<file path="src/rtl/muldiv_ctrl_if.sv">
// rtl/muldiv_ctrl_if.sv - execute-stage and mul/div unit signal bundle for muldiv_ctrl
interface muldiv_ctrl_if #(
  parameter int WIDTH = 32
);
  logic                 op_valid;
  logic [3:0]           op;
  logic [WIDTH-1:0]     rs_val;
  logic [WIDTH-1:0]     rt_val;
  logic                 flush;
  logic                 stall;
  logic [WIDTH-1:0]     rd_data;
  logic [WIDTH-1:0]     hi;
  logic [WIDTH-1:0]     lo;
  logic                 busy;
  logic                 mul_start;
  logic                 mul_signd;
  logic [WIDTH-1:0]     mul_a;
  logic [WIDTH-1:0]     mul_b;
  logic                 mul_ready;
  logic [2*WIDTH-1:0]   mul_product;
  logic                 div_start;
  logic                 div_signd;
  logic [WIDTH-1:0]     div_a;
  logic [WIDTH-1:0]     div_b;
  logic                 div_ready;
  logic [WIDTH-1:0]     div_quot;
  logic [WIDTH-1:0]     div_rem;

  modport slave (
    input  op_valid, op, rs_val, rt_val, flush,
    input  mul_ready, mul_product, div_ready, div_quot, div_rem,
    output stall, rd_data, hi, lo, busy,
    output mul_start, mul_signd, mul_a, mul_b,
    output div_start, div_signd, div_a, div_b
  );

  modport master (
    output op_valid, op, rs_val, rt_val, flush,
    output mul_ready, mul_product, div_ready, div_quot, div_rem,
    input  stall, rd_data, hi, lo, busy,
    input  mul_start, mul_signd, mul_a, mul_b,
    input  div_start, div_signd, div_a, div_b
  );
endinterface

</file>
<file path="src/rtl/muldiv_ctrl.sv">
// rtl/muldiv_ctrl.sv - HI/LO multiply/divide sequencer with pipeline hazard stall
// Defining MULDIV_MADD_EN adds MADD/MADDU/MSUB/MSUBU with a MACC accumulate state.
module muldiv_ctrl #(
  parameter int WIDTH = 32
) (
  input  logic          clk,
  input  logic          rst,
  muldiv_ctrl_if.slave  bus
);

  localparam logic [3:0] OP_MULT  = 4'd1;
  localparam logic [3:0] OP_MULTU = 4'd2;
  localparam logic [3:0] OP_DIV   = 4'd3;
  localparam logic [3:0] OP_DIVU  = 4'd4;
  localparam logic [3:0] OP_MTHI  = 4'd5;
  localparam logic [3:0] OP_MTLO  = 4'd6;
  localparam logic [3:0] OP_MFHI  = 4'd7;
  localparam logic [3:0] OP_MFLO  = 4'd8;
`ifdef MULDIV_MADD_EN
  localparam logic [3:0] OP_MADD  = 4'd9;
  localparam logic [3:0] OP_MADDU = 4'd10;
  localparam logic [3:0] OP_MSUB  = 4'd11;
  localparam logic [3:0] OP_MSUBU = 4'd12;
`endif

  typedef enum logic [2:0] {
    S_IDLE,
    S_MSTART,
    S_MWAIT,
    S_DSTART,
    S_DWAIT
`ifdef MULDIV_MADD_EN
    , S_MACC
`endif
  } state_t;

  state_t             r_state;
  logic               r_busy;
  logic [WIDTH-1:0]   r_hi;
  logic [WIDTH-1:0]   r_lo;
  logic [WIDTH-1:0]   r_opa;
  logic [WIDTH-1:0]   r_opb;
  logic               r_mul_start;
  logic               r_mul_signd;
  logic               r_div_start;
  logic               r_div_signd;
`ifdef MULDIV_MADD_EN
  logic               r_acc;
  logic               r_sub;
  logic [2*WIDTH-1:0] r_prod;
`endif
  logic               w_op_real;

  // Unknown opcodes behave as NOP, so they never raise a hazard stall.
  always_comb begin
    w_op_real = 1'b0;
    case (bus.op)
      OP_MULT, OP_MULTU, OP_DIV, OP_DIVU,
      OP_MTHI, OP_MTLO, OP_MFHI, OP_MFLO: w_op_real = 1'b1;
`ifdef MULDIV_MADD_EN
      OP_MADD, OP_MADDU, OP_MSUB, OP_MSUBU: w_op_real = 1'b1;
`endif
      default: w_op_real = 1'b0;
    endcase
  end

  assign bus.stall     = bus.op_valid && w_op_real && (r_state != S_IDLE);
  assign bus.rd_data   = (bus.op == OP_MFLO) ? r_lo : r_hi;
  assign bus.hi        = r_hi;
  assign bus.lo        = r_lo;
  assign bus.busy      = r_busy;
  assign bus.mul_start = r_mul_start;
  assign bus.mul_signd = r_mul_signd;
  assign bus.mul_a     = r_opa;
  assign bus.mul_b     = r_opb;
  assign bus.div_start = r_div_start;
  assign bus.div_signd = r_div_signd;
  assign bus.div_a     = r_opa;
  assign bus.div_b     = r_opb;

  always_ff @(posedge clk or posedge rst) begin
    if (rst) begin
      r_state     <= S_IDLE;
      r_busy      <= 1'b0;
      r_hi        <= '0;
      r_lo        <= '0;
      r_opa       <= '0;
      r_opb       <= '0;
      r_mul_start <= 1'b0;
      r_mul_signd <= 1'b0;
      r_div_start <= 1'b0;
      r_div_signd <= 1'b0;
`ifdef MULDIV_MADD_EN
      r_acc       <= 1'b0;
      r_sub       <= 1'b0;
      r_prod      <= '0;
`endif
    end else if (bus.flush) begin
      // The unit keeps iterating; its stale result is ignored until the next start.
      r_state     <= S_IDLE;
      r_busy      <= 1'b0;
      r_mul_start <= 1'b0;
      r_div_start <= 1'b0;
    end else begin
      case (r_state)
        S_IDLE: begin
          if (bus.op_valid) begin
            case (bus.op)
              OP_MULT, OP_MULTU: begin
                r_opa       <= bus.rs_val;
                r_opb       <= bus.rt_val;
                r_mul_signd <= (bus.op == OP_MULT);
                r_mul_start <= 1'b1;
                r_busy      <= 1'b1;
                r_state     <= S_MSTART;
`ifdef MULDIV_MADD_EN
                r_acc       <= 1'b0;
`endif
              end
`ifdef MULDIV_MADD_EN
              OP_MADD, OP_MADDU, OP_MSUB, OP_MSUBU: begin
                r_opa       <= bus.rs_val;
                r_opb       <= bus.rt_val;
                r_mul_signd <= (bus.op == OP_MADD) || (bus.op == OP_MSUB);
                r_mul_start <= 1'b1;
                r_busy      <= 1'b1;
                r_state     <= S_MSTART;
                r_acc       <= 1'b1;
                r_sub       <= (bus.op == OP_MSUB) || (bus.op == OP_MSUBU);
              end
`endif
              OP_DIV, OP_DIVU: begin
                r_opa       <= bus.rs_val;
                r_opb       <= bus.rt_val;
                r_div_signd <= (bus.op == OP_DIV);
                r_div_start <= 1'b1;
                r_busy      <= 1'b1;
                r_state     <= S_DSTART;
              end
              OP_MTHI: r_hi <= bus.rs_val;
              OP_MTLO: r_lo <= bus.rs_val;
              default: ;
            endcase
          end
        end
        S_MSTART: begin
          r_mul_start <= 1'b0;
          r_state     <= S_MWAIT;
        end
        S_MWAIT: begin
          if (bus.mul_ready) begin
`ifdef MULDIV_MADD_EN
            if (r_acc) begin
              r_prod  <= bus.mul_product;
              r_state <= S_MACC;
            end else
`endif
            begin
              r_hi    <= bus.mul_product[2*WIDTH-1:WIDTH];
              r_lo    <= bus.mul_product[WIDTH-1:0];
              r_busy  <= 1'b0;
              r_state <= S_IDLE;
            end
          end
        end
        S_DSTART: begin
          r_div_start <= 1'b0;
          r_state     <= S_DWAIT;
        end
        S_DWAIT: begin
          if (bus.div_ready) begin
            r_lo    <= bus.div_quot;
            r_hi    <= bus.div_rem;
            r_busy  <= 1'b0;
            r_state <= S_IDLE;
          end
        end
`ifdef MULDIV_MADD_EN
        S_MACC: begin
          {r_hi, r_lo} <= r_sub ? ({r_hi, r_lo} - r_prod) : ({r_hi, r_lo} + r_prod);
          r_busy       <= 1'b0;
          r_state      <= S_IDLE;
        end
`endif
        default: r_state <= S_IDLE;
      endcase
    end
  end

endmodule

</file>
<file path="src/flat_wrapper.sv">
// flat-port wrapper written by rule: the top's interface ports become plain ports
module muldiv_ctrl_flat 
#(
  parameter int WIDTH = 32
)
  (clk, rst, bus_op_valid, bus_op, bus_rs_val, bus_rt_val, bus_flush, bus_mul_ready, bus_mul_product, bus_div_ready, bus_div_quot, bus_div_rem, bus_stall, bus_rd_data, bus_hi, bus_lo, bus_busy, bus_mul_start, bus_mul_signd, bus_mul_a, bus_mul_b, bus_div_start, bus_div_signd, bus_div_a, bus_div_b);
  muldiv_ctrl_if #(.WIDTH(WIDTH)) bus_i ();
  input  logic clk;
  input  logic rst;
  input wire logic [$bits(bus_i.op_valid)-1:0] bus_op_valid;
  input wire logic [$bits(bus_i.op)-1:0] bus_op;
  input wire logic [$bits(bus_i.rs_val)-1:0] bus_rs_val;
  input wire logic [$bits(bus_i.rt_val)-1:0] bus_rt_val;
  input wire logic [$bits(bus_i.flush)-1:0] bus_flush;
  input wire logic [$bits(bus_i.mul_ready)-1:0] bus_mul_ready;
  input wire logic [$bits(bus_i.mul_product)-1:0] bus_mul_product;
  input wire logic [$bits(bus_i.div_ready)-1:0] bus_div_ready;
  input wire logic [$bits(bus_i.div_quot)-1:0] bus_div_quot;
  input wire logic [$bits(bus_i.div_rem)-1:0] bus_div_rem;
  output wire logic [$bits(bus_i.stall)-1:0] bus_stall;
  output wire logic [$bits(bus_i.rd_data)-1:0] bus_rd_data;
  output wire logic [$bits(bus_i.hi)-1:0] bus_hi;
  output wire logic [$bits(bus_i.lo)-1:0] bus_lo;
  output wire logic [$bits(bus_i.busy)-1:0] bus_busy;
  output wire logic [$bits(bus_i.mul_start)-1:0] bus_mul_start;
  output wire logic [$bits(bus_i.mul_signd)-1:0] bus_mul_signd;
  output wire logic [$bits(bus_i.mul_a)-1:0] bus_mul_a;
  output wire logic [$bits(bus_i.mul_b)-1:0] bus_mul_b;
  output wire logic [$bits(bus_i.div_start)-1:0] bus_div_start;
  output wire logic [$bits(bus_i.div_signd)-1:0] bus_div_signd;
  output wire logic [$bits(bus_i.div_a)-1:0] bus_div_a;
  output wire logic [$bits(bus_i.div_b)-1:0] bus_div_b;
  assign bus_i.op_valid = bus_op_valid;
  assign bus_i.op = bus_op;
  assign bus_i.rs_val = bus_rs_val;
  assign bus_i.rt_val = bus_rt_val;
  assign bus_i.flush = bus_flush;
  assign bus_i.mul_ready = bus_mul_ready;
  assign bus_i.mul_product = bus_mul_product;
  assign bus_i.div_ready = bus_div_ready;
  assign bus_i.div_quot = bus_div_quot;
  assign bus_i.div_rem = bus_div_rem;
  assign bus_stall = bus_i.stall;
  assign bus_rd_data = bus_i.rd_data;
  assign bus_hi = bus_i.hi;
  assign bus_lo = bus_i.lo;
  assign bus_busy = bus_i.busy;
  assign bus_mul_start = bus_i.mul_start;
  assign bus_mul_signd = bus_i.mul_signd;
  assign bus_mul_a = bus_i.mul_a;
  assign bus_mul_b = bus_i.mul_b;
  assign bus_div_start = bus_i.div_start;
  assign bus_div_signd = bus_i.div_signd;
  assign bus_div_a = bus_i.div_a;
  assign bus_div_b = bus_i.div_b;
  muldiv_ctrl #(.WIDTH(WIDTH)) u_core (.clk(clk), .rst(rst), .bus(bus_i));
endmodule
</file>
<file path="config.mk">
export PLATFORM = asap7
export DESIGN_NAME = muldiv_ctrl_flat
export DESIGN_NICKNAME = d
export VERILOG_FILES = /design/src/rtl/muldiv_ctrl_if.sv /design/src/rtl/muldiv_ctrl.sv /design/src/flat_wrapper.sv
export SDC_FILE = /design/constraint.sdc
export NUM_CORES = 1
export LEC_CHECK = 0
export ABC_AREA = 1
export BUFFER_PORTS_ARGS = -buffer_cell BUFx2_ASAP7_75t_R
export CAP_MARGIN = 0
export CORE_MARGIN = 1.5
export CORE_UTILIZATION = 35
export CORNER = TC
export CTS_BUF_LIST = BUFx8_ASAP7_75t_R
export CTS_CLUSTER_DIAMETER = 40
export DETAILED_ROUTE_END_ITERATION = 12
export GPL_TIMING_DRIVEN = 0
export SLEW_MARGIN = 20
export SYNTH_ARGS = -nofsm -noshare
export SYNTH_HDL_FRONTEND = slang
export SYNTH_SLANG_ARGS = --single-unit
</file>
<file path="constraint.sdc">
# times in ps, capacitances in fF
create_clock -name clk -period 630 [get_ports clk]
set_input_delay 189 -clock clk [delete_from_list [all_inputs] [get_ports clk]]
set_output_delay 189 -clock clk [all_outputs]
set_load 3 [all_outputs]
</file>
-- Word level (Yosys, flattened, before mapping)
Memories as Yosys holds them, arrays and structs flattened.
Index checks and enable logic that the tools add are counted.
- equality and inequality tests: 23
- mux-type cells: 31
- bitwise gates (word level): 1
- reduce and logical (&&, ||, !) cells: 20
- operators by type and width (kind ; number):
    2-to-1 mux 32 bit ; 9
    one-hot mux 32 bit (3 select lines) ; 2
    != test 3 bit, second input constant ; 6
    AND reduction 4 bit ; 4
    one-hot mux 3 bit (5 select lines) ; 1
    == test 4 x 3 -> 1 bit, second input constant ; 3
    2-to-1 mux 3 bit ; 4
    AND reduction 6 bit ; 2
    nonzero test 3 bit ; 4
    2-to-1 mux 1 bit ; 11
    != test 2 bit, second input constant ; 5
    == test 4 x 2 -> 1 bit, second input constant ; 2
    == test 3 x 2 -> 1 bit, second input constant ; 2
    one-hot mux 3 bit (2 select lines) ; 1
    AND reduction 3 bit ; 2
    AND reduction 5 bit ; 1
    == test 4 x 1 -> 1 bit, second input constant ; 1
    == test 4 bit, second input constant ; 1
    != test 4 bit, second input constant ; 1
    one-hot mux 1 bit (2 select lines) ; 2
    nonzero test 4 bit ; 1
    OR reduction 2 bit ; 2
    OR reduction 4 bit ; 1
    == test 3 x 1 -> 1 bit, second input constant ; 1
    5 further kinds ; 6
- bits in registers: 136
- memory bits (read-only): 16
- input bits: 202
- output and inout port bits: 230
- word-level logic and storage cells: 86
- memories: 1
- memories (name ; words ; width ; read ports ; clocked after Yosys merged registers in ; write ports ; line ; source):
    (name not given) ; 16 ; 1 ; 1 ; 0 ; 0 ; muldiv_ctrl.sv:57 ; case (bus.op)

-- Logic depth before layout (Yosys ltp)
Gate-level depths: netlist of the first run.
- depth after elaboration: 6
- gate-level depth with buffers: 10
- gate-level depth less buffers: 9

-- Worst setup path before layout of the first run
No wires, ideal clock.
- path type: input port to output port
- start: input bus_op[1]
- end: output bus_rd_data[0]
- arrival: 360.2 ps
- data required time: 441.0 ps
- setup slack: 80.8 ps
- cell stages on the path: 6
- path buffers: 2
- cells stage by stage: OR3x1 NOR2x1 BUFx2 BUFx2 NOR2x1 AO21x1
- longest elaborated chain between the ends: 2
- RTL lines (item ; line ; source):
    start, declared ; flat_wrapper.sv:11 ; input wire logic [$bits(bus_i.op)-1:0] bus_op;
    == test 4 bit ; muldiv_ctrl.sv:68 ; assign bus.rd_data = (bus.op == OP_MFLO) ? r_lo : r_hi;
    2-to-1 mux 32 bit ; muldiv_ctrl.sv:68 ;
    end, declared ; flat_wrapper.sv:21 ; output wire logic [$bits(bus_i.rd_data)-1:0] bus_rd_data;
Every way passes these cells.

-- Final worst setup path of the first run
- start: input bus_op[0]
- end: output bus_rd_data[1]
The elaborated chain is that of the path after synthesis.

==> flow_summary.toml, run 1 <==
[setup_path]
rr_endpoint = "u_core.bus.lo[29]"
worstSetupPathDepth = 8
cpMostUsedCell = "BUFx2"
cp_cell_sequence = "BUFx2 -> OR3x1 -> NOR2x1 -> BUFx2 -> BUFx3 -> NOR2x1 -> AO21x1 -> BUFx2"
end_kind = "output port"
cp_max_fo = 10
cp_slowest_cell = "BUFx3"
path_class = "in -> out"
reg2reg_depth = 9
critical_path.max_stage_delay_ps = 45
crit_family = "buffers and inverters"
arrival_ps = 426
worstPathRequired_ps = 441
r2r-start = "u_core.r_state[1]"
start_kind = "primary input"
r2r_slack_ps = 283
path_buf_inv = 4

[logic_synthesis]
synthCells = 1030
avgSynthCellArea_sq_um = 0.135
synthFlopType = "DFFASRHQNx1"
ys_warn_count = 1
syn_area_sq_um = 139
async_flop_share_pct = 100
ys_seq_area_share_pct = 37.2
synth.distinct_cells = 31
ys_ff_latch = 136

[power_and_ir_drop]
switching_share_pct = 45.0
powerDensity_nw_per_um2 = 8200
power_frac_seq_pct = 29.7
pwr-share-comb_pct = 57.4
p_int_mw = 0.835
switchingPower_mw = 0.682
power.total_mw = 1.52
ir_drop_v = 0.00189
clkPwrFrac_pct = 12.9
p_leak_nw = 132

[timing]
rsz0062_at_grt = "no"
setup_violations = 0
slew_viol_final = 0
fin_crit_ps = 615
fin_crit_sh_pct = 97.6
fmax_mhz = 1630
slew_headroom_pct = 74.9
fin_worst_skew_ps = 3.52
worstMarginPinSlew_ps = 80.2
hold_viol = 0

[detailed_routing]
route.detailed.drc = 0
drtAntennaViolNets = 0
wl_m2_um = 1730
initialDrtViolationCount = 99
wl_per_cell_um = 2.51
vias = 11200
drt_wl_total_um = 4450
first_pass_iters = 6
viasPerCell = 6.34
route.m3.wl_um = 1960
topRoutingLayerUsed = "M5"
m4_wirelength_um = 519

[clock_network]
cts_max_path_buffers = 2
insertion_delay_ps = 64
postCtsSetupBuffers = 0
cts_buffers = 17
cts_max_level = 4
clkSinkCount = 136
clk_pin_slew_ps = 15
cts-root-buf = "BUFx8"
cts_tree = "built"

[floorplan]
fp.dieW_um = 22.9
coreArea_sq_um = 392
fp.dieH_um = 22.9
dieArea_sq_um = 524
fp-row-count = 73
pin_count = 432
start_util_pct = 35.4

[place]
dpl-instance-area_sq_um = 181
gp_congestion = 0.595
hpwlAfterDp_um = 3650
port_buffers = 430

[hold_path]
min_from = "u_core.bus.div_a[27]"
hold_path_class = "reg -> reg"
hold_depth = 1
worstHoldEndpoint = "u_core.bus.div_a[27]"

[layout]
syn_to_final_growth_pct = 33.6
drive_gt1_share_pct = 39.9
num-fill-cells = 2165
diodes = 0
multi_input_area_sq_um = 69.5
nNetsFinal = 1820
stdcell_area_sq_um = 185
seqCellArea_sq_um = 51.6

[global_route]
grt_max_degree = 33
overflow = 0
grt_pass1_wl_um = 6550
track_usage_pct = 10.2
grt_pass1_vias = 10700

[flow_run]
cap_violations = 0

[outcome]
outcome = "finished clean"
-- flip-flops by register name, indices dropped and copies added (netlist names), 3 cells and up --
name and count:
u_core.bus.div_b 32, u_core.bus.lo 32, u_core.bus.div_a 32, u_core.r_state 3, u_core.bus.hi 32
-- area by class of cell --
class                   instances  share of cell area [%]
plain buffers                 132                    5.77
clock buffers                  18                    1.70
clock inverters                10                   0.284
inverters                     155                    3.71
multi-input cells             606                    37.5
flip-flops and latches        136                    27.8
well taps                     146                    2.30
tie cells                     136                    3.21
repair buffers                434                    17.6
-- cell usage in the layout (no fill, tap or decap), drive strengths merged --
cell       synthesis  layout
NAND2            239     239
AO21              36      36
OR3                1       1
TIEHI              1     136
OR2                2       2
AND3               2       2
OA211              1       1
DFFASRHQN        136     136
OAI21            135     135
AOI22             64      64
OA21               5       5
AND2               2       2
NOR2              45      45
NOR3               2       2
OR4                1       1
NAND3             68      68
BUF              132     584
INV              155     165
AOI21              3       3
-- metrics by stage --
stage | cells | utilization (%) | TNS, ps | worst slack (ps) | hold WS [ps]
after floorplan | 1165 | - | 0 | 73.9 | 54.8
after global placement | 1741 | 46.0 | -9631 | -82.1 | 56.3
after detailed placement | 1745 | 46.3 | -2.69 | -2.64 | 56.5
after CTS | 1773 | 47.3 | 0 | 5.59 | 56.4
after global routing | 1773 | 47.3 | 0 | 3.37 | 57.5
final | 1773 | 47.3 | 0 | 14.8 | 55.8
-- cell families (layout without fill, tap and decap cells) --
family,after synthesis,count (layout),share of synthesized area [%]
AOI/OAI and AO/OA,244,244,21.1
DFF,136,136,37.2
and+or+nand+nor,362,362,29.1
buffers and inverters,287,749,12.6
other,1,136,0.0316
-- Yosys cell counts (2+ instances only) --
| master | n | share of area [%] |
|---|---|---|
| NOR2x1 | 43 | 2.7 |
| NAND3x1 | 57 | 6.6 |
| AOI22x1 | 64 | 6.7 |
| OR2x2 | 2 | 0.13 |
| OAI21x1 | 135 | 11 |
| BUFx3 | 12 | 0.76 |
| AOI21x1 | 3 | 0.25 |
| AO21x1 | 36 | 2.3 |
| INVx1 | 153 | 4.8 |
| BUFx4 | 3 | 0.22 |
| AND2x2 | 2 | 0.13 |
| BUFx2 | 102 | 5.4 |
| DFFASRHQNx1 | 136 | 37 |
| BUFx6f | 4 | 0.42 |
| NAND3x2 | 11 | 2.3 |
| NAND2x2 | 31 | 3.3 |
| NOR2x2 | 2 | 0.21 |
| NAND2x1 | 208 | 13 |
| BUFx4f | 10 | 0.84 |
| OA21x2 | 5 | 0.37 |
-- power groups by stage --
stage | Sequential (mW) | Combinational [mW] | Clock, mW
6_report | 0.451 | 0.871 | 0.195
5_1_grt | 0.457 | 0.915 | 0.207
3_5_place_dp | 0.456 | 0.881 | 0
2_1_floorplan | 0.450 | 0.585 | 0
3_3_place_gp | 0.458 | 0.875 | 0
4_1_cts | 0.451 | 0.883 | 0.199
-- how the worst max path moves through the flow --
stage / start / to / slack, ps
2_1_floorplan: rst / u_core.bus.busy / 74
3_3_place_gp: rst / u_core.bus.div_a[11] / -82
4_1_cts: bus_op[1] / bus_rd_data[25] / 6
3_5_place_dp: bus_op[0] / bus_rd_data[0] / -3
5_1_grt: bus_op[0] / bus_rd_data[1] / 3
6_report: bus_op[0] / bus_rd_data[1] / 15
-- routing by layer --
layer | GRT usage (%) | vias to the layer above
M1 | - | 4221
M2 | 22.4 | 6065
M3 | 18.8 | 728
M4 | 5.54 | 230
M5 | 3.62 | 0
M6 | 0 | 0
M7 | 0 | -
-- what timing repair did --
action / 4_1_cts / 5_1_grt
hold buffers: 0 / 0
hold endpoints to repair: 0 / 0
cloned: 0 / 0
gates resized for setup: 1 / 1
endpoints found under the setup margin: 3 / 8
No activity file was read; power rests on OpenSTA's default activity.
==> run 2, diff against run 1 <==
- RECOVER_POWER: default -> 50
==> flow_summary.toml, run 2 (same netlist as run 1, synthesis figures left out) <==
[detailed_routing]
drtAntennaViolNets = 0
drt_wl_total_um = 4460
viasPerCell = 6.33
initialDrtViolationCount = 129
first_pass_iters = 6
vias = 11200
wl_per_cell_um = 2.51
route.detailed.drc = 0

[global_route]
track_usage_pct = 10.2
grt_pass1_wl_um = 6550
overflow = 0
grt_max_degree = 33
grt_pass1_vias = 10700

[floorplan]
start_util_pct = 35.4
coreArea_sq_um = 392
fp.dieH_um = 22.9
fp-row-count = 73
fp.dieW_um = 22.9
pin_count = 432
dieArea_sq_um = 524

[timing]
fin_crit_ps = 616
hold_viol = 0
slew_viol_final = 0
slew_headroom_pct = 27.3
fin_worst_skew_ps = 3.54
fmax_mhz = 1620
fin_tns_setup_ps = 0
setup_violations = 0
whs_ps = 55.8
rsz0062_at_grt = "no"
fin_crit_sh_pct = 97.7
worstMarginPinSlew_ps = 233

[layout]
final_util_pct = 46.9
seqCellArea_sq_um = 51.6
final_cell_mix = "537 x BUFx2, 208 x NAND2x1, 158 x INVx1"
syn_to_final_growth_pct = 32.6
final_common_cell = "BUFx2"
diodes = 0
stdcell_area_sq_um = 184
multi_input_area_sq_um = 69.4
drive_gt1_share_pct = 39.6
final_cells = 1773
nNetsFinal = 1820
num-fill-cells = 2165

[hold_path]
hold_path_class = "reg -> reg"

[power_and_ir_drop]
ir_drop_v = 0.00188
powerDensity_nw_per_um2 = 8240
p_leak_nw = 130

[setup_path]
cp_max_fo = 10
worstPathRequired_ps = 441
start_kind = "primary input"
r2r_slack_ps = 257
path_class = "in -> out"
arrival_ps = 427
end_kind = "output port"

[clock_network]
cts_tree = "built"
insertion_delay_ps = 64
cts-root-buf = "BUFx8"
cts_max_path_buffers = 2
cts_buffers = 17
clk_pin_slew_ps = 15
cts_max_level = 4
cts-hold-fix-buffers = 0
clkSinkCount = 136

[outcome]
outcome = "finished clean"

[place]
gp_congestion = 0.595
hpwlAfterDp_um = 3650
place_inst = 1745
dpl-instance-area_sq_um = 181
port_buffers = 430

[flow_run]
cap_violations = 0
-- run 2: changes by cell type in the layout (fill, tap and decap cells not counted), moves of 2 or more --
cell | before | now
BUFx16f | 4 | 0
BUFx2 | 530 | 537
BUFx4f | 10 | 8
INVx1 | 156 | 158
-- run 2: metal layers --
metal	part of all wire, %	global-route usage, %	wire, um	up-vias
M1	-	-	-	4222
M3	44	18.8	1970	729
M7	0	0	0	-
M4	12	5.54	524	226
M6	0	0	0	0
M5	5.3	3.62	237	0
M2	39	22.4	1730	6054
-- run 2: path summary, 6_finish.rpt --
kind                                       from                   end  cells past startpoint
hold reg to reg            u_core.bus.div_a[27]  u_core.bus.div_a[27]                      1
max in group asynchronous                   rst  u_core.bus.div_a[18]                      4
setup reg to reg              u_core.r_state[1]     u_core.bus.hi[25]                      8
setup / recovery                      bus_op[0]        bus_rd_data[1]                      8
min in group asynchronous                   rst  u_core.bus.div_b[14]                      2
hold / removal             u_core.bus.div_a[27]  u_core.bus.div_a[27]                      1
-- run 2: critical path, cell delays in order --
cell and delay (ps):
BUFx2 21, OR3x1 35, NOR2x1 17, BUFx2 41
BUFx3 46, NOR2x1 17, AO21x1 23, BUFx2 25
-- run 2: cell type report --
| class | instances | area share (%) |
|---|---|---|
| inverter | 155 | 3.70 |
| tap | 146 | 2.32 |
| timing repair buffer | 434 | 17.2 |
| multi-input combinational | 606 | 37.7 |
| tie | 136 | 3.24 |
| clock inverter | 10 | 0.286 |
| buffer | 132 | 5.74 |
| clock buffer | 18 | 1.71 |
| sequential | 136 | 28.1 |
-- run 2: power by group --
| part | total [mW] | internal, mW | switching (mW) |
|---|---|---|---|
| Combinational | 0.868 | 0.347 | 0.522 |
| Sequential | 0.451 | 0.386 | 0.0649 |
| Clock | 0.195 | 0.0997 | 0.0951 |
| Total | 1.51 | 0.832 | 0.682 |
-- run 2: what timing repair did --
action,in CTS,in global routing
resized for setup,1,1
setup endpoints to repair,3,8
setup buffers,0,0
-- run 2: metrics by stage --
| step | setup WS, ps | total power [mW] |
|---|---|---|
| global route | 3.37 | 1.58 |
| detailed placement | -2.64 | 1.34 |
| CTS | 5.59 | 1.53 |
| finish | 14.2 | 1.51 |
| global placement | -82.1 | 1.33 |
| floorplan | 73.9 | 1.04 |
==> run 3, diff against run 2 <==
--- a/config.mk
+++ b/config.mk
@@ -6,9 +6,8 @@
 export NUM_CORES = 1
 export LEC_CHECK = 0
-export ABC_AREA = 1
 export BUFFER_PORTS_ARGS = -buffer_cell BUFx2_ASAP7_75t_R
 export CAP_MARGIN = 0
 export CORE_MARGIN = 1.5
-export CORE_UTILIZATION = 35
+export CORE_UTILIZATION = 50
 export CORNER = TC
 export CTS_BUF_LIST = BUFx8_ASAP7_75t_R
@@ -16,4 +15,5 @@
 export DETAILED_ROUTE_END_ITERATION = 12
 export GPL_TIMING_DRIVEN = 0
+export PLACE_DENSITY = 0.84
 export RECOVER_POWER = 50
 export SLEW_MARGIN = 20
==> constraint.sdc (replaced) <==
# times in ps, capacitances in fF
create_clock -name clk -period 630 [get_ports clk]
set_input_delay 63 -clock clk [delete_from_list [all_inputs] [get_ports clk]]
set_output_delay 63 -clock clk [all_outputs]
set_load 3 [all_outputs]
==> flow_summary.toml, run 3 <==
[outcome]
outcome = "finished clean"

[layout]
num-fill-cells = 1265
final_cell_mix = "546 x BUFx2, 165 x OA21x2, 146 x INVx1"
diodes = 0
syn_to_final_growth_pct = 39.0
drive_gt1_share_pct = 56.5
final_common_cell = "BUFx2"
nNetsFinal = 1674

[setup_path]
worstPathRequired_ps = 567
r2r-start = "u_core.r_state[1]"
path_class = "in -> out"
cp_max_fo = 10
end_kind = "output port"
arrival_ps = 307
critical_path.max_stage_delay_ps = 55
rr_endpoint = "u_core.bus.hi[2]"
start_kind = "primary input"
crit_family = "buffers and inverters"
r2r_slack_ps = 300
cp_cell_sequence = "BUFx2 -> NOR2x1 -> AND3x1 -> BUFx2 -> BUFx2 -> NAND2x1 -> OA21x2 -> BUFx2"
cpMostUsedCell = "BUFx2"
reg2reg_depth = 7
path_buf_inv = 4
cp_slowest_cell = "BUFx2"

[detailed_routing]
vias = 11300
route.detailed.drc = 0
initialDrtViolationCount = 340
drt_wl_total_um = 4130
viasPerCell = 7.11
wl_per_cell_um = 2.59
drtAntennaViolNets = 0
first_pass_iters = 4

[logic_synthesis]
synth.distinct_cells = 28
synth_area_leader_cell = "DFFASRHQNx1"
ys_seq_area_share_pct = 44.4
syn_area_sq_um = 116
ys_warn_count = 1
ys_ff_latch = 136
synthFlopType = "DFFASRHQNx1"
synthCells = 886
synth_most_common_cell = "OA21x2"
async_flop_share_pct = 100
synth_common_cells = "165 x OA21x2, 146 x INVx1, 136 x DFFASRHQNx1"
avgSynthCellArea_sq_um = 0.131
yosysTopAreaCellShare_pct = 44.4
synth.top_cells.by_area = "DFFASRHQNx1 44%, OA21x2 15%, BUFx2 7.2%"

[global_route]
grt_max_degree = 41
grt_pass1_vias = 10100
grt_pass1_wl_um = 5870
track_usage_pct = 14.5
overflow = 0

[floorplan]
pin_count = 432
dieArea_sq_um = 333
fp.dieH_um = 18.2
fp.dieW_um = 18.2
coreArea_sq_um = 225
fp-row-count = 55
start_util_pct = 51.5

[timing]
fmax_mhz = 2700
fin_crit_ps = 370
slew_headroom_pct = 28.8
worstMarginPinSlew_ps = 228
fin_crit_sh_pct = 58.8
fin_worst_skew_ps = 4.59
slew_viol_final = 0
fin_tns_setup_ps = 0
rsz0062_at_grt = "no"
setup_violations = 0
hold_viol = 0

[power_and_ir_drop]
clkPwrFrac_pct = 18.1
p_int_mw = 0.742
switchingPower_mw = 0.473
p_leak_nw = 127
ir_drop_v = 0.00277
power.total_mw = 1.22
switching_share_pct = 39.0
power_frac_seq_pct = 32.4
pwr-share-comb_pct = 49.5
powerDensity_nw_per_um2 = 7530

[clock_network]
cts_tree = "built"
postCtsSetupBuffers = 0
cts_buffers = 17
cts_max_path_buffers = 2
clk_pin_slew_ps = 17
insertion_delay_ps = 64
cts_max_level = 4
ctsResizeCount = 0
cts-hold-fix-buffers = 0
clkSinkCount = 136
cts-root-buf = "BUFx8"

[place]
gp_congestion = 0.624
hpwlAfterDp_um = 3390
port_buffers = 429

[flow_run]
cap_violations = 0

[hold_path]
min_from = "bus_op[2]"
worstHoldEndpoint = "u_core.bus.div_signd"
hold_path_class = "in -> reg"
hold_depth = 2
-- run 3: changes by cell type in the layout (fill, tap and decap cells not counted), sizes merged, moves of 39 or more --
cell,change
OA21,+160
NOR2,-39
NAND3,-66
OR4,+64
OAI21,-132
AO32,+65
NAND2,-172
AOI22,-63
-- run 3: worst register-to-register path, delay by kind of cell (launching register included) --
kind | cells | stage delay, ps
and+or+nand+nor | 1 | 21
buffers and inverters | 4 | 158
DFF | 1 | 71
AOI/OAI and AO/OA | 2 | 61
-- run 3: cell families (layout without fill, tap and decap cells) --
| group | count (synthesis) | count (layout) | synth area share [%] |
|---|---|---|---|
| AOI/OAI and AO/OA | 242 | 242 | 22.2 |
| xor gates and xnor gates | 2 | 2 | 0.289 |
| buffers and inverters | 278 | 742 | 14.8 |
| DFF | 136 | 136 | 44.4 |
| other | 1 | 136 | 0.0377 |
| and+or+nand+nor | 227 | 227 | 18.3 |
-- run 3: layer usage --
metal  routed length [um]  vias up  global-route usage [%]
M1                      -     3957                       -
M2                   1280     5940                    31.2
M3                   1860     1169                    27.9
M4                    718      280                    7.26
M5                    277        0                    5.37
M6                      0        0                       0
M7                      0        -                       0
-- run 3: final cells by class --
class	instances	area, sq um	share of cell area (%)
Sequential cell	136	51.6	32.0
Multi-Input combinational cell	471	47.3	29.3
Timing Repair Buffer	432	31.5	19.5
Buffer	132	10.8	6.67
Inverter	146	6.39	3.96
Tie cell	136	5.95	3.69
Clock buffer	19	3.32	2.06
Tap cell	110	3.21	1.99
Clock inverter	13	1.37	0.849
-- run 3: worst max-delay path by stage --
stage | endpoint | start | cells after the start | slack [ps]
floorplan | u_core.bus.busy | rst | 1 | 200
global placement | u_core.bus.hi[16] | rst | 2 | 82
detailed placement | bus_rd_data[25] | bus_op[0] | 8 | 264
CTS | bus_rd_data[25] | bus_op[0] | 8 | 263
global route | bus_rd_data[11] | bus_op[0] | 8 | 251
finish | bus_rd_data[25] | bus_op[0] | 8 | 260
-- run 3: power by group through the flow --
stage	registers, mW	clock network [mW]	logic (mW)
after global routing	0.397	0.228	0.625
after global placement	0.400	0	0.597
after floorplan	0.396	0	0.385
after detailed placement	0.399	0	0.604
after CTS	0.394	0.220	0.606
final	0.394	0.220	0.601
-- run 3: stage by stage --
step / setup WS [ps] / utilization, % / instances / hold WS, ps / cell area (sq um)
3_3_place_gp: 82.2 / 69.4 / 1560 / 70.3 / 156
6_report: 260 / 71.6 / 1595 / 15.6 / 161
4_1_cts: 263 / 72.0 / 1595 / 11.6 / 162
2_1_floorplan: 200 / - / 1021 / 69.0 / 122
5_1_grt: 251 / 71.6 / 1595 / 12.3 / 161
3_5_place_dp: 264 / 69.9 / 1563 / 70.3 / 158
